--- config.mk ---
export PLATFORM = asap7
export DESIGN_NAME = counter_ud_4b
export DESIGN_NICKNAME = d
export VERILOG_FILES = /design/src/rtl/counter_ud_4b.sv
export SDC_FILE = /design/constraint.sdc
export NUM_CORES = 1
export LEC_CHECK = 0
export BUFFER_PORTS_ARGS = -buffer_cell BUFx3_ASAP7_75t_R
export CORE_UTILIZATION = 25
export CORNER = TC
export CTS_BUF_LIST = BUFx16f_ASAP7_75t_R
export CTS_CLUSTER_SIZE = 20
export DETAILED_ROUTE_END_ITERATION = 6
export GPL_TIMING_DRIVEN = 0
export SLEW_MARGIN = 20
export SYNTH_ARGS = -nofsm -noshare
export SYNTH_HDL_FRONTEND = slang
export SYNTH_SLANG_ARGS = --single-unit
--- constraint.sdc ---
# times in ps, capacitances in fF
create_clock -name clk -period 660 [get_ports clk]
set_clock_uncertainty 5 [all_clocks]
set_input_delay 33 -clock clk [delete_from_list [all_inputs] [get_ports clk]]
set_output_delay 33 -clock clk [all_outputs]
set_load 1 [all_outputs]
--- src/rtl/counter_ud_4b.sv ---
`default_nettype none
// ============================================================================
// Module      : counter_ud_4b
// Description : Synchronous loadable up/down binary counter with asynchronous
//               clear, parallel/trickle enables and a direction-aware terminal
//               count output for cascading wider counters from 4-bit stages.
// Revision    : 1.0 - initial release
// ============================================================================
module counter_ud_4b #(
  parameter int WIDTH = 4
) (
  input  logic             clk,
  input  logic             clr_n,
  input  logic             ld_n,
  input  logic             p_en,
  input  logic             t_en,
  input  logic             up,
  input  logic [WIDTH-1:0] data_in,
  output logic [WIDTH-1:0] data_out,
  output logic             tc_out,
  output logic             zero
);

  localparam logic [WIDTH-1:0] c_ONE  = WIDTH'(1);
  localparam logic [WIDTH-1:0] c_ONES = {WIDTH{1'b1}};
  localparam logic [WIDTH-1:0] c_ZERO = '0;

  // The counter value is the only state; data_out is driven straight from it.
  logic [WIDTH-1:0] r_count;
  logic             w_count_en;
  logic             w_at_ones;
  logic             w_at_zero;

  // Both enables must be high to step; a low enable masks X on the other one.
  assign w_count_en = p_en & t_en;
  assign w_at_ones  = (r_count == c_ONES);
  assign w_at_zero  = (r_count == c_ZERO);

  // Count register: clear wins asynchronously, then load, then count, else hold.
  always_ff @(posedge clk or negedge clr_n) begin
    if (!clr_n) begin
      r_count <= c_ZERO;
    end else if (!ld_n) begin
      r_count <= data_in;
    end else if (w_count_en) begin
      if (up) begin
        r_count <= r_count + c_ONE;
      end else begin
        r_count <= r_count - c_ONE;
      end
    end
  end

  assign data_out = r_count;

  // Terminal count follows the current direction with no latency, so the next
  // stage steps exactly on this stage's wrap edge whether counting up or down.
  assign tc_out = t_en & ((up & w_at_ones) | (~up & w_at_zero));

  assign zero = w_at_zero;

endmodule
`default_nettype wire

--- asap7_excerpts/config.mk ---
# Excerpt of asap7/config.mk
# The design's config.mk overrides what is set with ?=.
export DONT_USE_CELLS          = *x1p*_ASAP7* *xp*_ASAP7*
export DONT_USE_CELLS          += SDF* ICG*
export IO_PLACER_H             ?= M4
export IO_PLACER_V             ?= M5
export PLACE_DENSITY ?= 0.60
export MIN_ROUTING_LAYER       ?= M2
export MIN_CLK_ROUTING_LAYER   ?= M4
export MAX_ROUTING_LAYER       ?= M7
--- asap7_excerpts/tech.lef ---
# Excerpt of asap7/lef/asap7_tech_1x_201209.lef
LAYER M1
  TYPE ROUTING ;
  DIRECTION VERTICAL ;
  PITCH 0.036 ;
  WIDTH 0.018 ;
END M1
LAYER M2
  TYPE ROUTING ;
  DIRECTION HORIZONTAL ;
  WIDTH 0.018 ;
  PITCH 0.045 0.036 ;
END M2
LAYER M3
  TYPE ROUTING ;
  DIRECTION VERTICAL ;
  PITCH 0.036 ;
  WIDTH 0.018 ;
END M3
LAYER M4
  TYPE ROUTING ;
  DIRECTION HORIZONTAL ;
  PITCH 0.048 ;
  WIDTH 0.024 ;
END M4
LAYER M5
  TYPE ROUTING ;
  DIRECTION VERTICAL ;
  PITCH 0.048 ;
  WIDTH 0.024 ;
END M5
LAYER M6
  TYPE ROUTING ;
  DIRECTION HORIZONTAL ;
  PITCH 0.064 ;
  WIDTH 0.032 ;
END M6
LAYER M7
  TYPE ROUTING ;
  DIRECTION VERTICAL ;
  PITCH 0.064 ;
  WIDTH 0.032 ;
  TYPE ROUTING ;
  DIRECTION VERTICAL ;
END M7
# Excerpt of asap7/lef/asap7sc7p5t_28_R_1x_220121a.lef
SITE asap7sc7p5t
  CLASS CORE ;
  SIZE 0.054 BY 0.270 ;
END asap7sc7p5t
--- asap7_excerpts/setRC.tcl ---
# Excerpt of asap7/setRC.tcl
# kohm/um and fF/um, for estimates until the routed wires are extracted.
set_layer_rc -layer M2 -resistance 4.62311E-02 -capacitance 1.84542E-01
set_layer_rc -layer M3 -resistance 3.63251E-02 -capacitance 1.53955E-01
set_layer_rc -layer M4 -resistance 2.03083E-02 -capacitance 1.89434E-01
set_layer_rc -layer M5 -resistance 1.93005E-02 -capacitance 1.71593E-01
set_layer_rc -layer M6 -resistance 1.18619E-02 -capacitance 1.76146E-01
set_layer_rc -layer M7 -resistance 1.25311E-02 -capacitance 1.47030E-01
set_wire_rc -signal -resistance 3.23151E-02 -capacitance 1.73323E-01
set_wire_rc -clock -resistance 5.13971E-02 -capacitance 1.44549E-01
--- asap7_excerpts/cells.lib ---
/* An excerpt, not the whole library; the values are those that the flow read. Cells: for some kinds
   of gate, the type with the most instances after synthesis of run 1. It also covers part of the
   worst setup path after synthesis of run 1. Some of that path's arcs have their delay table, with
   only the index points near the path's slews and loads. Where several tables fit an arc's edges,
   the slowest sets its delay; tables that set no delay on this path are left out. All files have
   the units and conditions of the first. Everything else is left out. */
/* asap7/lib/NLDM/asap7sc7p5t_AO_RVT_TT_nldm_211120.lib.gz */
library (asap7sc7p5t_AO_RVT_TT_nldm_211120) {
  delay_model : table_lookup;
  capacitive_load_unit (1,ff);
  leakage_power_unit : "1pW";
  time_unit : "1ps";
  voltage_unit : "1V";
  input_threshold_pct_fall : 50;
  input_threshold_pct_rise : 50;
  nom_temperature : 25;
  nom_voltage : 0.7;
  output_threshold_pct_fall : 50;
  output_threshold_pct_rise : 50;
  slew_lower_threshold_pct_fall : 10;
  slew_lower_threshold_pct_rise : 10;
  slew_upper_threshold_pct_fall : 90;
  slew_upper_threshold_pct_rise : 90;
  operating_conditions (PVT_0P7V_25C) {
    process : 1;
    temperature : 25;
    voltage : 0.7;
  }
  lu_table_template (delay_template_7x7_x1) {
    variable_1 : input_net_transition;
    variable_2 : total_output_net_capacitance;
  }
  cell (AO21x1_ASAP7_75t_R) {
    area : 0.08748;
    pin (Y) {
      direction : output;
      function : "(A1 * A2) + (B)";
      timing () {
        related_pin : "A2";
        timing_sense : positive_unate;
        timing_type : combinational;
        cell_fall (delay_template_7x7_x1) {
          index_1 ("5, 10, 20");
          index_2 ("0.72, 1.44, 2.88");
          values ( \
            "18.8993, 21.9158, 27.1458", \
            "20.3209, 23.341, 28.467", \
            "23.3386, 26.3504, 31.5679" \
          );
        }
      }
    }
    pin (A1) {
      direction : input;
      capacitance : 0.556025;
    }
    pin (A2) {
      direction : input;
      capacitance : 0.57002;
    }
    pin (B) {
      direction : input;
      capacitance : 0.570737;
    }
  }
}
/* asap7/lib/NLDM/asap7sc7p5t_INVBUF_RVT_TT_nldm_220122.lib.gz */
library (asap7sc7p5t_INVBUF_RVT_TT_nldm_211120) {
  lu_table_template (delay_template_7x7_x1) {
    variable_1 : input_net_transition;
    variable_2 : total_output_net_capacitance;
  }
  cell (INVx1_ASAP7_75t_R) {
    area : 0.04374;
    leakage_power () {
      value : 51.1588;
    }
    pin (Y) {
      direction : output;
      function : "!A";
    }
    pin (A) {
      direction : input;
      capacitance : 0.619928;
    }
  }
  cell (INVx2_ASAP7_75t_R) {
    area : 0.05832;
    pin (Y) {
      direction : output;
      function : "!A";
      timing () {
        related_pin : "A";
        timing_sense : negative_unate;
        timing_type : combinational;
        cell_fall (delay_template_7x7_x1) {
          index_1 ("40, 80, 160");
          index_2 ("2.88, 5.76");
          values ( \
            "17.2747, 24.2315", \
            "22.9061, 32.6405", \
            "30.1373, 43.4081" \
          );
        }
      }
    }
    pin (A) {
      direction : input;
      capacitance : 1.19281;
    }
  }
}
/* asap7/lib/NLDM/asap7sc7p5t_SEQ_RVT_TT_nldm_220123.lib */
library (asap7sc7p5t_SEQ_RVT_TT_nldm_220123) {
  lu_table_template (delay_template_7x7) {
    variable_1 : input_net_transition;
    variable_2 : total_output_net_capacitance;
  }
  cell (DFFASRHQNx1_ASAP7_75t_R) {
    area : 0.37908;
    leakage_power () {
      value : 288.555;
    }
    pin (QN) {
      direction : output;
      function : "IQN";
      timing () {
        related_pin : "CLK";
        timing_sense : non_unate;
        timing_type : rising_edge;
        cell_rise (delay_template_7x7) {
          index_1 ("5, 10");
          index_2 ("2.88, 5.76");
          values ( \
            "65.0016, 79.1087", \
            "66.7304, 80.8384" \
          );
        }
      }
    }
    pin (CLK) {
      direction : input;
      capacitance : 0.462899;
    }
    pin (D) {
      direction : input;
      capacitance : 0.561679;
    }
    pin (RESETN) {
      direction : input;
      capacitance : 0.73979;
    }
    pin (SETN) {
      direction : input;
      capacitance : 1.07945;
    }
    ff (IQN,IQNN) {
      clear : "!SETN";
      clocked_on : "CLK";
      next_state : "!D";
      preset : "!RESETN";
    }
  }
}
/* asap7/lib/NLDM/asap7sc7p5t_SIMPLE_RVT_TT_nldm_211120.lib.gz */
library (asap7sc7p5t_SIMPLE_RVT_TT_nldm_211120) {
  lu_table_template (delay_template_7x7_x1) {
    variable_1 : input_net_transition;
    variable_2 : total_output_net_capacitance;
  }
  cell (AND2x2_ASAP7_75t_R) {
    area : 0.08748;
    leakage_power () {
      value : 149.786;
    }
    pin (Y) {
      direction : output;
      function : "(A * B)";
    }
    pin (A) {
      direction : input;
      capacitance : 0.483326;
    }
    pin (B) {
      direction : input;
      capacitance : 0.526322;
    }
  }
  cell (FAx1_ASAP7_75t_R) {
    area : 0.20412;
    pin (CON) {
      direction : output;
      function : "(!A * !B) + (!A * !CI) + (!B * !CI)";
      timing () {
        related_pin : "CI";
        timing_sense : negative_unate;
        timing_type : combinational;
        when : "(!A * B)";
        cell_rise (delay_template_7x7_x1) {
          index_1 ("10, 20, 40");
          index_2 ("0.72, 1.44");
          values ( \
            "20.0723, 25.8776", \
            "23.0903, 28.9828", \
            "29.4827, 35.5839" \
          );
        }
      }
    }
    pin (SN) {
      direction : output;
      function : "(A * B * !CI) + (A * !B * CI) + (!A * B * CI) + (!A * !B * !CI)";
    }
    pin (A) {
      direction : input;
      capacitance : 1.82696;
    }
    pin (B) {
      direction : input;
      capacitance : 1.99671;
    }
    pin (CI) {
      direction : input;
      capacitance : 1.49446;
    }
  }
  cell (XNOR2x2_ASAP7_75t_R) {
    area : 0.16038;
    leakage_power () {
      value : 236.537;
    }
    pin (Y) {
      direction : output;
      function : "(A * B) + (!A * !B)";
    }
    pin (A) {
      direction : input;
      capacitance : 0.972655;
    }
    pin (B) {
      direction : input;
      capacitance : 0.940348;
    }
  }
}
# --- Word level (Yosys, flattened, before mapping) ---
# Cells that the tools add are included.
word_totals:
  inputBits: 10
  out_inout_bits: 6
  ram_bits: 0
  word_cells: 15
  n_memories: 0
  latchBits: 0
  mem_bits_ro: 0
  reg_bits: 4
op_classes:
  div: 0
  muxes: 3
  shifts: 0
  mul: 0
  n_addsub: 2
  reduce_logical: 1
  magnitude_cmp: 0
  eq_ne: 2
  bitwise: 6
op_table:
  columns: ["operator", "n"]
  rows:
  - ["$mux W4", 3]
  - ["$add A4 B1 Y4 const B", 1]
  - ["$and A1 B1 Y1", 4]
  - ["$eq A4 B4 Y1 const B", 1]
  - ["$logic_not A4 Y1", 1]
  - ["$sub A4 B1 Y4 const B", 1]
  - ["$ne A2 B1 Y1 const B", 1]
  - ["$not A1 Y1", 1]
  - ["$or A1 B1 Y1", 1]

# --- Depth between registers and ports, before layout ---
# Gate-level depths: netlist of run 1.
depth:
  word_depth: 4
  mapped_depth: 6
  mapped_depth_nobuf: 6

# --- Worst setup path before layout of run 1 ---
# OpenSTA, ideal clock, no wires.
synth_timing:
  kind: "reg2reg"
  from: "register r_count[1], in the netlist data_out[1]"
  to: "register r_count[2], in the netlist data_out[2]"
  required_time_ps: 646.5
  n_path_buf: 0
  slack_ps: 432.5
  arrival_ps: 214.0
  setup_time_ps: 8.5
  stages_incl_launch_ff: 7
  synth_period_minus_slack_ps: 227.5
  cell_sequence: "DFFASRHQNx1 INVx2 FAx1 XNOR2x2 NOR2x1 XNOR2x2 AO21x1"
synth_via:
  elab_chain_cells: 4
  word_cells_on_any_way: 5
  cone_classes: "add/sub: 2; mux: 3"
synth_rtl:
  columns: ["item", "line_no", "text"]
  rows:
  - ["start, declared", "29", "logic [WIDTH-1:0] r_count;"]
  - ["start signal, assigned", "42", "r_count <= c_ZERO;"]
  - ["start signal, assigned", "44", "r_count <= data_in;"]
  - ["start signal, assigned", "47", "r_count <= r_count + c_ONE;"]
  - ["$sub A4 B1 Y4 or $add A4 B1 Y4 (tied branches)", "49, 47", null]
  - ["$mux W4 *", "46", "if (up) begin"]
  - ["$mux W4 *", "45", "end else if (w_count_en) begin"]
  - ["$mux W4 *", "43", "end else if (!ld_n) begin"]
# Mark *: on every way between the ends. The rest lies on a longest branch, timed or not. The select of a mux whose other input is x is not followed.
# A chain may end at the register's enable or synchronous reset.

# --- Worst setup path in the final report of run 1 ---
layout_timing:
  from: "register r_count[2], in the netlist data_out[2]"
  to: "output port tc_out"
layout_via:
  elab_chain_cells: 4
  word_cells_on_any_way: 6
  cone_classes: "eq/ne: 1; bitwise: 4; reduce/logical: 1"
layout_rtl:
  columns: ["item", "line_no", "text"]
  rows:
  - ["$eq A4 B4 Y1 or $logic_not A4 Y1 (tied branches)", "36, 37", null]
  - ["$and A1 B1 Y1", "58", "assign tc_out = t_en & ((up & w_at_ones) | (~up & w_at_zero));"]
  - ["$or A1 B1 Y1 *", "58", null]
  - ["$and A1 B1 Y1 *", "58", null]
  - ["end, declared", "20", "output logic tc_out,"]
# Mark *: on every way between the ends. The rest lies on a longest branch, timed or not.

# --- Cells and area after synthesis of run 1, for the excerpt's cell types ---
synth_cells_by_type:
  columns: ["cell", "n", "total_area_um2"]
  rows:
  - ["INVx1", 5, 0.219]
  - ["DFFASRHQNx1", 4, 1.516]
  - ["AND2x2", 4, 0.350]
  - ["XNOR2x2", 3, 0.481]
  - ["AO21x1", 3, 0.262]
  - ["INVx2", 3, 0.175]
  - ["FAx1", 1, 0.204]
  - ["types not in the excerpt (12)", 15, 1.473]
  - ["all cells", 38, 4.680]

# --- Slew, load and delay along the worst setup path after synthesis of run 1 ---
# OpenSTA, ideal clock, no wires.
synth_path_start:
  kind: "reg2reg"
  launch_clock_arrival_ps: 0.0
synth_arcs:
  columns: ["cell", "pins", "edges", "input_slew_ps", "fanout", "output_load_fF", "arc_delay_ps"]
  rows:
  - ["DFFASRHQNx1", "CLK -> QN", "rise -> rise", 0.0, 4, 3.27, 65.2]
  - ["INVx2", "A -> Y", "rise -> fall", 42.6, 3, 3.05, 18.1]
  - ["FAx1", "CI -> CON", "fall -> rise", 19.9, 1, 0.94, 24.9]
  - ["XNOR2x2", "B -> Y", "rise -> fall", 38.7, 1, 1.01, 40.8]
  - ["NOR2x1", "B -> Y", "fall -> rise", 10.6, 1, 0.94, 10.8]
  - ["XNOR2x2", "B -> Y", "rise -> fall", 15.2, 1, 0.57, 34.8]
  - ["AO21x1", "A2 -> Y", "fall -> fall", 9.4, 1, 0.56, 19.5]
synth_capture:
  arrival_ps: 214.0
  required_time_ps: 646.5
  slack_ps: 432.5

==> results of run 1 <==
==> power groups by stage <==
stage	clock, mW	combinational, mW	sequential, mW
3_5_place_dp	0	0.0109	0.00851
3_3_place_gp	0	0.0109	0.00853
4_1_cts	0.0369	0.0111	0.00845
5_1_grt	0.0375	0.0116	0.00858
6_report	0.0366	0.0110	0.00845
2_1_floorplan	0	0.00699	0.00841
==> worst max-delay path by stage <==
stage / slack [ps] / to / cells past startpoint / start
finish: 405 / tc_out / 4 / data_out[2]$_DFFE_PN0P_
global route: 399 / tc_out / 4 / data_out[2]$_DFFE_PN0P_
CTS: 404 / tc_out / 4 / data_out[2]$_DFFE_PN0P_
detailed placement: 427 / data_out[2]$_DFFE_PN0P_ / 6 / data_out[0]$_DFFE_PN0P_
global placement: 427 / data_out[2]$_DFFE_PN0P_ / 6 / data_out[0]$_DFFE_PN0P_
floorplan: 433 / data_out[2]$_DFFE_PN0P_ / 6 / data_out[1]$_DFFE_PN0P_
==> metal layers <==
metal / GRT usage (%) / up-vias / part of all wire, %
M4: 2.16 / 11 / 9.9
M3: 5.47 / 23 / 41
M7: 0 / - / 0
M1: - / 162 / -
M6: 0 / 0 / 0
M5: 2.42 / 0 / 7.7
M2: 6.80 / 203 / 41
==> final cells by class <==
| cell class | count | share of cell area, % |
|---|---|---|
| Inverter | 9 | 5.81 |
| Sequential cell | 4 | 18.9 |
| Clock buffer | 3 | 12.0 |
| Multi-Input combinational cell | 24 | 33.0 |
| Tap cell | 30 | 10.9 |
| Tie cell | 4 | 2.18 |
| Timing Repair Buffer | 16 | 17.2 |
==> cell families after synthesis <==
logic type | share of synthesized area [%]
other | 0.935
DFF | 32.4
adders and majority gates | 4.36
AOI/OAI and AO/OA | 16.5
buffers and inverters | 9.97
and+or+nand+nor | 25.5
xor gates and xnor gates | 10.3
==> stage by stage <==
| step | utilization [%] | instances | setup slack, ps | total power [mW] |
|---|---|---|---|---|
| 2_1_floorplan | - | 41 | 433 | 0.0154 |
| 3_3_place_gp | 40.5 | 86 | 427 | 0.0195 |
| 3_5_place_dp | 40.5 | 86 | 427 | 0.0194 |
| 4_1_cts | 46.5 | 90 | 404 | 0.0564 |
| 5_1_grt | 46.5 | 90 | 399 | 0.0576 |
| 6_report | 46.5 | 90 | 405 | 0.0560 |
==> synth_stat cells, drive strengths merged <==
library cell and n:
TIEHI 1, AND3 1, DFFASRHQN 4, AO22 1, OR4 2, AND4 2
INV 9, AND2 4, NOR2 1, AOI21 1, NAND2 2, FA 1
AO21 3, OAI22 1, XNOR2 3, OR3 1, OA211 1
==> worst max-delay path: stages, from the launching register on <==
cell and delay [ps]:
DFFASRHQNx1_ASAP7_75t_R 71, OR4x1_ASAP7_75t_R 55, OAI22x1_ASAP7_75t_R 18, AND2x2_ASAP7_75t_R 24, BUFx3_ASAP7_75t_R 16
==> metrics.txt, run 1 <==
# TYPE chip_impl_metric gauge
chip_impl_metric{name="ys_types",unit=""} 19
chip_impl_metric{name="seqCellArea",unit="sq um"} 1.52
chip_impl_metric{name="design.final.nets",unit=""} 73
chip_impl_info{name="cell_chosen_for_the_clock_root",value="BUFx16f_ASAP7_75t_R"} 1
chip_impl_info{name="rsz_0062_raised_after_global_routing",value="false"} 1
chip_impl_metric{name="critPathArrivalTime",unit="ps"} 217
chip_impl_metric{name="net-switching-power",unit="uW"} 11.1
chip_impl_metric{name="dpl.hpwl",unit="microns"} 79.1
chip_impl_metric{name="synth_area_per_cell",unit="sq um"} 0.123
chip_impl_info{name="critical_path.startpoint_type",value="flop"} 1
chip_impl_metric{name="diodes",unit=""} 0
chip_impl_metric{name="seqPwrFrac",unit="%"} 15.1
chip_impl_metric{name="internal_power",unit="uW"} 44.8
chip_impl_metric{name="drcViolationCount",unit=""} 0
chip_impl_metric{name="grt_first_pass_wirelength",unit="microns"} 167
chip_impl_metric{name="post_cts_resize_count",unit=""} 0
chip_impl_metric{name="number_of_placement_rows",unit=""} 15
chip_impl_metric{name="synthDominantCellAreaShare",unit="%"} 32.4
chip_impl_metric{name="worst_skew_pair.late_latency",unit="ps"} 33
chip_impl_metric{name="routed_wl",unit="microns"} 91
chip_impl_metric{name="grt_use_total",unit="%"} 3.36
chip_impl_info{name="critPathCaptureType",value="output port"} 1
chip_impl_metric{name="slew-limit-headroom",unit="%"} 84.8
chip_impl_metric{name="core_region_area",unit="sq um"} 17.3
chip_impl_metric{name="layout_worst_path_cycle_share",unit="%"} 38.7
chip_impl_metric{name="drive_above_1_share",unit="%"} 51.7
chip_impl_metric{name="vdd_drop_max",unit="mV"} 1.66
chip_impl_metric{name="power_switching_share",unit="%"} 19.9
chip_impl_metric{name="viasPerCell",unit=""} 4.43
chip_impl_metric{name="layout-area-overhead-vs-synth",unit="%"} 71.7
chip_impl_info{name="critical_path.reg2reg.endpoint",value="data_out[2]$_DFFE_PN0P_"} 1
chip_impl_metric{name="clk_path_buf_depth",unit=""} 2
chip_impl_metric{name="tns",unit="ps"} 0
chip_impl_metric{name="overall_die_height",unit="microns"} 6.33
chip_impl_metric{name="finalHoldViolCount",unit=""} 0
chip_impl_metric{name="postSynthCellCount",unit=""} 38
chip_impl_metric{name="timing.reg2reg.setup_slack",unit="ps"} 426
chip_impl_metric{name="pin_count",unit=""} 16
chip_impl_metric{name="first_global_vias",unit=""} 444
chip_impl_metric{name="pwr-share-clk",unit="%"} 65.3
chip_impl_metric{name="buffer_ports.inserted",unit=""} 15
chip_impl_metric{name="wl_per_cell",unit="microns"} 1.01
chip_impl_metric{name="synthesis.yosys.warnings",unit=""} 1
chip_impl_metric{name="syn-cell-area",unit="sq um"} 4.68
chip_impl_metric{name="cp_max_fo",unit=""} 4
chip_impl_metric{name="dpl-instance-area",unit="sq um"} 7.00
chip_impl_metric{name="maximum_number_of_pins_on_one_net_before_global_route_repair",unit=""} 7
chip_impl_metric{name="p_comb_share",unit="%"} 19.6
chip_impl_info{name="layout.cells.most_common",value="BUFx3_ASAP7_75t_R"} 1
chip_impl_metric{name="routed-via-count",unit=""} 399
chip_impl_metric{name="worstPathRequired",unit="ps"} 622
chip_impl_metric{name="hold-worst-slack",unit="ps"} 0.953
chip_impl_metric{name="number_of_flip_flops_under_the_largest_register_name",unit=""} 4
chip_impl_metric{name="drt_first_pass_iters",unit=""} 2
chip_impl_metric{name="stdcell_area",unit="sq um"} 8.03
chip_impl_metric{name="detail-route-antenna-nets",unit=""} 0
chip_impl_info{name="setup.worst_path.class",value="reg2out"} 1
chip_impl_metric{name="tritoncts_num_sinks",unit=""} 4
chip_impl_metric{name="static-leakage-power",unit="nW"} 6.35
chip_impl_metric{name="timing.fmax",unit="GHz"} 3.92
chip_impl_metric{name="timing.final.crit_period",unit="ps"} 255
chip_impl_metric{name="multi_input_comb_area",unit="sq um"} 2.65
chip_impl_metric{name="m3_wirelength",unit="microns"} 37
chip_impl_metric{name="fillers",unit=""} 111
chip_impl_metric{name="gpl.final_weighted_congestion",unit=""} 0.461
chip_impl_metric{name="initial_core_util",unit="%"} 27.1
chip_impl_metric{name="m2_routed_length",unit="microns"} 37
chip_impl_metric{name="drt_iter0_drc",unit=""} 1
chip_impl_metric{name="finalSetupViolCount",unit=""} 0
chip_impl_info{name="synthDominantAreaCellType",value="DFFASRHQNx1_ASAP7_75t_R"} 1
chip_impl_metric{name="pwr_density_cell",unit="nW/um^2"} 6970
chip_impl_metric{name="synth_seq_area_share",unit="%"} 32.4
chip_impl_metric{name="chipWidth",unit="microns"} 6.33
chip_impl_metric{name="m4_length",unit="microns"} 9
chip_impl_info{name="worst_r2r_start",value="data_out[0]$_DFFE_PN0P_"} 1
chip_impl_metric{name="ys_ff_latch",unit=""} 4
chip_impl_metric{name="fp.dieArea",unit="sq um"} 40.0
chip_impl_metric{name="htree_levels",unit=""} 1
chip_impl_info{name="cts_tree",value="built"} 1
chip_impl_metric{name="cts_hold_buf",unit=""} 1
chip_impl_info{name="run_status",value="complete, no violations"} 1
chip_impl_metric{name="ff2ff_path_depth",unit=""} 6
chip_impl_metric{name="worst_slew_pin_slew",unit="ps"} 48.6
chip_impl_metric{name="post_cts_setup_inserts",unit=""} 0
chip_impl_info{name="mostFrequentLayoutCells",value="BUFx3_ASAP7_75t_R, INVx1_ASAP7_75t_R, AND2x2_ASAP7_75t_R, DFFASRHQNx1_ASAP7_75t_R, TIEHIx1_ASAP7_75t_R"} 1
chip_impl_info{name="synth.area.top_cells",value="DFFASRHQNx1_ASAP7_75t_R, XNOR2x2_ASAP7_75t_R, AND2x2_ASAP7_75t_R, AO21x1_ASAP7_75t_R, INVx1_ASAP7_75t_R"} 1
chip_impl_metric{name="report.final.slew_viol_count",unit=""} 0
chip_impl_metric{name="grt_overflow",unit=""} 0
chip_impl_metric{name="number_of_buffers_inserted_during_clock_tree_synthesis",unit=""} 3
chip_impl_metric{name="maxCapViolCount",unit=""} 0
chip_impl_metric{name="clk_pin_slew_worst_paths",unit="ps"} 6
chip_impl_info{name="worst_hold_path_type",value="in2async"} 1
No activity file was read; power rests on OpenSTA's default activity.
==> inputs of run 2 (changes only) <==
==> constraint.sdc (replaced) <==
# times in ps, capacitances in fF
create_clock -name clk -period 260 [get_ports clk]
set_clock_uncertainty 5 [all_clocks]
set_input_delay 13 -clock clk [delete_from_list [all_inputs] [get_ports clk]]
set_output_delay 13 -clock clk [all_outputs]
set_load 1 [all_outputs]
==> run 2 against run 1 <==
Sequential power rose to 2.5 times the previous value. Clock power grew to 2.5 times the previous value. Via count up 3.5%. Routed wire length increased by 3.3%. Sequential cell count did not move. Non-clock buffer count is 3 higher. Hold slack improved by 1.7 ps. Power grew to 2.6 times the previous value. Worst setup slack lost 380 ps. First-iteration DRC count did not move. Critical path type unchanged. Critical path depth stayed put.
==> metrics.txt, run 2 (synthesis gave the netlist of run 1 again) <==
# TYPE chip_impl_metric gauge
chip_impl_metric{name="slew-limit-headroom",unit="%"} 84.7
chip_impl_metric{name="m3_wirelength",unit="microns"} 39
chip_impl_metric{name="drt_first_pass_iters",unit=""} 2
chip_impl_metric{name="m2_routed_length",unit="microns"} 38
chip_impl_info{name="timing.critical_path.cells",value="OR4x1 > OAI22x1 > AND2x2 > BUFx3"} 1
chip_impl_metric{name="grt_overflow",unit=""} 0
chip_impl_metric{name="overall_die_height",unit="microns"} 6.33
chip_impl_metric{name="cp_slowest_stage_delay",unit="ps"} 71
chip_impl_metric{name="number_of_buffers_inserted_during_clock_tree_synthesis",unit=""} 3
chip_impl_metric{name="p_comb_share",unit="%"} 20.1
chip_impl_metric{name="number_of_flip_flops_under_the_largest_register_name",unit=""} 4
chip_impl_metric{name="layout-area-overhead-vs-synth",unit="%"} 76.3
chip_impl_info{name="run_status",value="complete, no violations"} 1
chip_impl_metric{name="initial_core_util",unit="%"} 27.1
chip_impl_metric{name="clk_path_buf_depth",unit=""} 2
chip_impl_metric{name="clk_pin_slew_worst_paths",unit="ps"} 6
chip_impl_metric{name="timing.reg2reg.setup_slack",unit="ps"} 25
chip_impl_info{name="critical_path.startpoint_type",value="flop"} 1
chip_impl_info{name="cell_chosen_for_the_clock_root",value="BUFx16f_ASAP7_75t_R"} 1
chip_impl_metric{name="tns",unit="ps"} 0
chip_impl_metric{name="dpl-instance-area",unit="sq um"} 7.00
chip_impl_metric{name="worstPathBufferInverterCount",unit=""} 1
chip_impl_metric{name="tritoncts_num_sinks",unit=""} 4
chip_impl_metric{name="timing.fmax",unit="GHz"} 4.25
chip_impl_metric{name="static-leakage-power",unit="nW"} 6.56
chip_impl_metric{name="number_of_placement_rows",unit=""} 15
chip_impl_metric{name="pin_count",unit=""} 16
chip_impl_metric{name="chipWidth",unit="microns"} 6.33
chip_impl_metric{name="maximum_number_of_pins_on_one_net_before_global_route_repair",unit=""} 7
chip_impl_metric{name="routed-via-count",unit=""} 413
chip_impl_metric{name="seqPwrFrac",unit="%"} 15.0
chip_impl_metric{name="detail-route-antenna-nets",unit=""} 0
chip_impl_metric{name="critPathArrivalTime",unit="ps"} 217
chip_impl_metric{name="post_cts_resize_count",unit=""} 0
chip_impl_metric{name="worstPathRequired",unit="ps"} 242
chip_impl_metric{name="pwr_density_cell",unit="nW/um^2"} 17300
chip_impl_metric{name="grt_first_pass_wirelength",unit="microns"} 171
chip_impl_metric{name="finalSetupViolCount",unit=""} 0
chip_impl_metric{name="m4_length",unit="microns"} 8
chip_impl_metric{name="fp.dieArea",unit="sq um"} 40.0
chip_impl_info{name="mostFrequentLayoutCells",value="BUFx3_ASAP7_75t_R, INVx1_ASAP7_75t_R"} 1
chip_impl_info{name="critPathCaptureType",value="output port"} 1
chip_impl_metric{name="routed_wl",unit="microns"} 94
chip_impl_metric{name="pwr-share-clk",unit="%"} 64.9
chip_impl_metric{name="worst_skew_pair.late_latency",unit="ps"} 33
chip_impl_metric{name="drive_above_1_share",unit="%"} 54.0
chip_impl_metric{name="internal_power",unit="uW"} 114
chip_impl_metric{name="core_region_area",unit="sq um"} 17.3
chip_impl_metric{name="timing.final.crit_period",unit="ps"} 235
chip_impl_metric{name="design.final.nets",unit=""} 76
chip_impl_metric{name="power_switching_share",unit="%"} 20.0
chip_impl_metric{name="htree_levels",unit=""} 1
chip_impl_metric{name="dpl.hpwl",unit="microns"} 79.1
chip_impl_info{name="worst_path_dominant_cell_family",value="simple AND/OR/NAND/NOR gates"} 1
chip_impl_metric{name="wl_per_cell",unit="microns"} 1.01
chip_impl_metric{name="drt_iter0_drc",unit=""} 1
chip_impl_info{name="setup.worst_path.class",value="reg2out"} 1
chip_impl_info{name="cpMaxStageDelayCell",value="DFFASRHQNx1_ASAP7_75t_R"} 1
chip_impl_info{name="layout.cells.most_common",value="BUFx3_ASAP7_75t_R"} 1
chip_impl_metric{name="viasPerCell",unit=""} 4.44
chip_impl_metric{name="finalHoldViolCount",unit=""} 0
chip_impl_metric{name="stdcell_area",unit="sq um"} 8.25
chip_impl_info{name="worst_hold_path_type",value="in2reg"} 1
chip_impl_metric{name="first_global_vias",unit=""} 453
chip_impl_metric{name="report.final.slew_viol_count",unit=""} 0
chip_impl_metric{name="drcViolationCount",unit=""} 0
chip_impl_info{name="cts_tree",value="built"} 1
chip_impl_metric{name="buffer_ports.inserted",unit=""} 15
chip_impl_metric{name="cp_max_fo",unit=""} 4
chip_impl_metric{name="vdd_drop_max",unit="mV"} 3.79
chip_impl_metric{name="worst_slew_pin_slew",unit="ps"} 48.9
chip_impl_metric{name="grt_use_total",unit="%"} 3.41
chip_impl_metric{name="diodes",unit=""} 0
chip_impl_metric{name="gpl.final_weighted_congestion",unit=""} 0.461
chip_impl_metric{name="net-switching-power",unit="uW"} 28.6
chip_impl_metric{name="maxCapViolCount",unit=""} 0
chip_impl_metric{name="layout_worst_path_cycle_share",unit="%"} 90.4
chip_impl_info{name="rsz_0062_raised_after_global_routing",value="false"} 1
[run 2: final cells by class]
| type | count | area, sq um |
|---|---|---|
| Sequential cell | 4 | 1.52 |
| Clock buffer | 3 | 0.962 |
| Timing Repair Buffer | 19 | 1.60 |
| Fill cell | 109 | 9.03 |
| Inverter | 9 | 0.467 |
| Multi-Input combinational cell | 24 | 2.65 |
| Tap cell | 30 | 0.875 |
| Tie cell | 4 | 0.175 |
[run 2: through the flow]
step	worst slack [ps]	hold slack, ps	util (%)	instances	power, mW
3_3_place_gp	27.3	0.759	40.5	86	0.0494
4_1_cts	24.3	2.54	47.8	93	0.144
5_1_grt	17.5	3.75	47.8	93	0.147
6_report	24.9	2.64	47.8	93	0.143
2_1_floorplan	32.5	-13.2	-	41	0.0391
3_5_place_dp	27.3	0.745	40.5	86	0.0493
[run 2: power groups by stage]
stage / clock network [mW] / logic, mW / registers, mW
6_report: 0.0928 / 0.0287 / 0.0214
5_1_grt: 0.0951 / 0.0302 / 0.0218
4_1_cts: 0.0936 / 0.0289 / 0.0214
3_5_place_dp: 0 / 0.0277 / 0.0216
3_3_place_gp: 0 / 0.0278 / 0.0216
2_1_floorplan: 0 / 0.0177 / 0.0213
[run 2: worst register-to-register path, delay by kind of cell, from the launching register on]
family          cells  stage delay, ps
xor+xnor            2              77
flops               1              63
fa+ha+maj           1              30
buf+inv             1              21
compound gates      1              20
simple gates        1              11
[run 2: worst paths after layout]
kind / start / cells past startpoint / endpoint
setup / recovery: data_out[2]$_DFFE_PN0P_ / 4 / tc_out
setup reg to reg: data_out[0]$_DFFE_PN0P_ / 6 / data_out[2]$_DFFE_PN0P_
hold reg to reg: data_out[2]$_DFFE_PN0P_ / 2 / data_out[2]$_DFFE_PN0P_
hold / removal: ld_n / 2 / data_out[2]$_DFFE_PN0P_
min in group asynchronous: clr_n / 4 / data_out[2]$_DFFE_PN0P_
max in group asynchronous: clr_n / 4 / data_out[3]$_DFFE_PN0P_
[run 2: what timing repair did]
| item | in CTS | in global routing |
|---|---|---|
| hold buffers | 4 | 0 |
| hold endpoints to repair | 5 | 0 |
| setup buffers | 0 | 0 |
[run 2: per-layer routing]
metal	part of all wire [%]	vias up	track usage, %
M1	-	168	-
M2	40	210	6.98
M3	41	24	5.63
M4	8.5	11	2.06
M5	7.4	0	2.42
M6	0	0	0
M7	0	-	0
==> inputs of run 3 (changes only) <==
--- a/config.mk
+++ b/config.mk
@@ -12,6 +12,7 @@
 export CTS_CLUSTER_SIZE = 20
 export DETAILED_ROUTE_END_ITERATION = 6
 export GPL_TIMING_DRIVEN = 0
+export PLACE_DENSITY = 0.52
 export SLEW_MARGIN = 20
 export SYNTH_ARGS = -nofsm -noshare
 export SYNTH_HDL_FRONTEND = slang
==> run 3 against run 2 <==
Via count decreased by 0.97%. Largest cell class unchanged. Cell count unchanged. Hold slack got worse by 0.73 ps. Sequential share of layout area unchanged. Highest routed layer unchanged. Combinational power about the same.
==> metrics.txt, run 3 (synthesis gave the netlist of run 1 again) <==
# TYPE chip_impl_metric gauge
chip_impl_info{name="worst_path_dominant_cell_family",value="simple AND/OR/NAND/NOR gates"} 1
chip_impl_info{name="cell_chosen_for_the_clock_root",value="BUFx16f_ASAP7_75t_R"} 1
chip_impl_metric{name="worst_slew_pin_slew",unit="ps"} 48.6
chip_impl_metric{name="htree_levels",unit=""} 1
chip_impl_metric{name="wl_per_cell",unit="microns"} 1.04
chip_impl_info{name="timing.critical_path.cells",value="OR4x1 > OAI22x1 > AND2x2 > BUFx3"} 1
chip_impl_metric{name="cp_slowest_stage_delay",unit="ps"} 71
chip_impl_metric{name="timing.final.crit_period",unit="ps"} 236
chip_impl_info{name="run_status",value="complete, no violations"} 1
chip_impl_metric{name="viasPerCell",unit=""} 4.40
chip_impl_metric{name="p_comb_share",unit="%"} 20.0
chip_impl_metric{name="timing.reg2reg.setup_slack",unit="ps"} 26
chip_impl_metric{name="clk_path_buf_depth",unit=""} 2
chip_impl_info{name="startpoint",value="data_out[2]$_DFFE_PN0P_"} 1
chip_impl_info{name="min_to",value="data_out[0]$_DFFE_PN0P_"} 1
chip_impl_metric{name="pwr-share-clk",unit="%"} 65.0
chip_impl_metric{name="maxCapViolCount",unit=""} 0
chip_impl_metric{name="core_region_area",unit="sq um"} 17.3
chip_impl_metric{name="report.final.slew_viol_count",unit=""} 0
chip_impl_metric{name="tns",unit="ps"} 0
chip_impl_info{name="mostFrequentLayoutCells",value="BUFx3_ASAP7_75t_R, INVx1_ASAP7_75t_R"} 1
chip_impl_metric{name="drt_iter0_drc",unit=""} 12
chip_impl_metric{name="vdd_drop_max",unit="mV"} 2.90
chip_impl_metric{name="first_global_vias",unit=""} 442
chip_impl_info{name="critical_path.startpoint_type",value="flop"} 1
chip_impl_metric{name="grt_first_pass_wirelength",unit="microns"} 173
chip_impl_metric{name="static-leakage-power",unit="nW"} 6.56
chip_impl_metric{name="whs_path_depth",unit=""} 2
chip_impl_metric{name="pwr_density_cell",unit="nW/um^2"} 17400
chip_impl_metric{name="worstPathRequired",unit="ps"} 242
chip_impl_metric{name="dpl.hpwl",unit="microns"} 79.6
chip_impl_metric{name="internal_power",unit="uW"} 114
chip_impl_metric{name="design_power_total",unit="uW"} 143
chip_impl_metric{name="slew-limit-headroom",unit="%"} 84.8
chip_impl_metric{name="grt_overflow",unit=""} 0
chip_impl_metric{name="worst-path-stages",unit=""} 4
chip_impl_metric{name="net-switching-power",unit="uW"} 29.0
chip_impl_info{name="cts_tree",value="built"} 1
chip_impl_metric{name="diodes",unit=""} 0
chip_impl_metric{name="finalSetupViolCount",unit=""} 0
chip_impl_metric{name="initial_core_util",unit="%"} 27.1
chip_impl_metric{name="clk_pin_slew_worst_paths",unit="ps"} 6
chip_impl_info{name="min-delay-start",value="ld_n"} 1
chip_impl_metric{name="multi_input_comb_area",unit="sq um"} 2.65
chip_impl_metric{name="drive_above_1_share",unit="%"} 54.0
chip_impl_metric{name="finalHoldViolCount",unit=""} 0
chip_impl_metric{name="pin_count",unit=""} 16
chip_impl_info{name="setup.worst_path.class",value="reg2out"} 1
chip_impl_metric{name="layout-area-overhead-vs-synth",unit="%"} 76.3
chip_impl_metric{name="setup_ws",unit="ps"} 24.4
chip_impl_metric{name="gpl.final_weighted_congestion",unit=""} 0.458
chip_impl_metric{name="worstPathBufferInverterCount",unit=""} 1
chip_impl_metric{name="worst_skew_pair.late_latency",unit="ps"} 34
chip_impl_metric{name="fillers",unit=""} 100
chip_impl_metric{name="post_cts_resize_count",unit=""} 0
chip_impl_info{name="critPathCaptureType",value="output port"} 1
chip_impl_info{name="layout.cells.most_common",value="BUFx3_ASAP7_75t_R"} 1
chip_impl_info{name="cpMaxStageDelayCell",value="DFFASRHQNx1_ASAP7_75t_R"} 1
chip_impl_metric{name="detail-route-antenna-nets",unit=""} 0
chip_impl_metric{name="number_of_placement_rows",unit=""} 15
chip_impl_info{name="worst_r2r_start",value="data_out[0]$_DFFE_PN0P_"} 1
chip_impl_metric{name="cp_max_fo",unit=""} 4
chip_impl_metric{name="post_cts_setup_inserts",unit=""} 0
chip_impl_metric{name="maximum_number_of_pins_on_one_net_before_global_route_repair",unit=""} 7
chip_impl_metric{name="critPathArrivalTime",unit="ps"} 218
chip_impl_metric{name="drt_first_pass_iters",unit=""} 2
chip_impl_metric{name="layout_worst_path_cycle_share",unit="%"} 90.6
chip_impl_metric{name="tritoncts_num_sinks",unit=""} 4
chip_impl_metric{name="timing.fmax",unit="GHz"} 4.24
chip_impl_metric{name="drcViolationCount",unit=""} 0
chip_impl_metric{name="seqPwrFrac",unit="%"} 15.0
chip_impl_info{name="rsz_0062_raised_after_global_routing",value="false"} 1
chip_impl_metric{name="number_of_buffers_inserted_during_clock_tree_synthesis",unit=""} 3
chip_impl_metric{name="final_core_util",unit="%"} 47.8
chip_impl_metric{name="fp.dieArea",unit="sq um"} 40.0
chip_impl_metric{name="number_of_flip_flops_under_the_largest_register_name",unit=""} 4
chip_impl_metric{name="ff2ff_path_depth",unit=""} 6
chip_impl_metric{name="design.final.nets",unit=""} 76
chip_impl_metric{name="power_switching_share",unit="%"} 20.2
chip_impl_info{name="worst_hold_path_type",value="in2reg"} 1
chip_impl_metric{name="seqCellArea",unit="sq um"} 1.52
chip_impl_metric{name="overall_die_height",unit="microns"} 6.33
chip_impl_metric{name="buffer_ports.inserted",unit=""} 15
chip_impl_metric{name="routed-via-count",unit=""} 409
chip_impl_metric{name="grt_use_total",unit="%"} 3.52
chip_impl_metric{name="routed_wl",unit="microns"} 97
chip_impl_metric{name="chipWidth",unit="microns"} 6.33
chip_impl_metric{name="detailedPlace.worstSlack",unit="ps"} 25.8
chip_impl_info{name="critical_path.reg2reg.endpoint",value="data_out[2]$_DFFE_PN0P_"} 1
run 3: cell counts in the layout (fill, tap and decap cells not counted):
No cell type changed its count.
run 3: worst max-delay path by stage:
stage / to / slack (ps)
2_1_floorplan: data_out[2]$_DFFE_PN0P_ / 33
3_3_place_gp: data_out[2]$_DFFE_PN0P_ / 27
3_5_place_dp: data_out[2]$_DFFE_PN0P_ / 26
4_1_cts: tc_out / 24
5_1_grt: data_out[2]$_DFFE_PN0P_ / 18
6_report: tc_out / 24
run 3: per-layer routing:
metal | share of wire (%) | GRT usage, % | routed length [microns]
M2 | 43 | 7.41 | 42
M3 | 40 | 5.55 | 39
M4 | 8.2 | 1.86 | 8
M5 | 7.2 | 2.85 | 7
M6 | 0 | 0 | 0
M7 | 0 | 0 | 0
run 3: what timing repair did:
action | 4_1_cts | 5_1_grt
setup endpoints to repair | 0 | 0
hold buffers | 4 | 0
endpoints found under the hold margin | 5 | 0
run 3: cell type report:
type                       count  area share (%)
sequential                     4            18.4
timing repair buffer          19            19.4
clock buffer                   3            11.7
inverter                       9            5.65
multi-input combinational     24            32.2
tap                           30            10.6
tie                            4            2.12
run 3: power by group through the flow:
stage	logic [mW]	registers, mW	clock network (mW)
3_5_place_dp	0.0277	0.0217	0
4_1_cts	0.0289	0.0216	0.0939
5_1_grt	0.0303	0.0218	0.0954
6_report	0.0286	0.0216	0.0931
2_1_floorplan	0.0177	0.0213	0
3_3_place_gp	0.0278	0.0217	0
run 3: stage by stage:
| step | cells | area [sq um] | hold WS (ps) |
|---|---|---|---|
| CTS | 93 | 8.25 | 2.22 |
| finish | 93 | 8.25 | 1.91 |
| floorplan | 41 | 4.81 | -13.2 |
| global route | 93 | 8.25 | 2.75 |
| global placement | 86 | 7.00 | 0.972 |
| detailed placement | 86 | 7.00 | 0.893 |
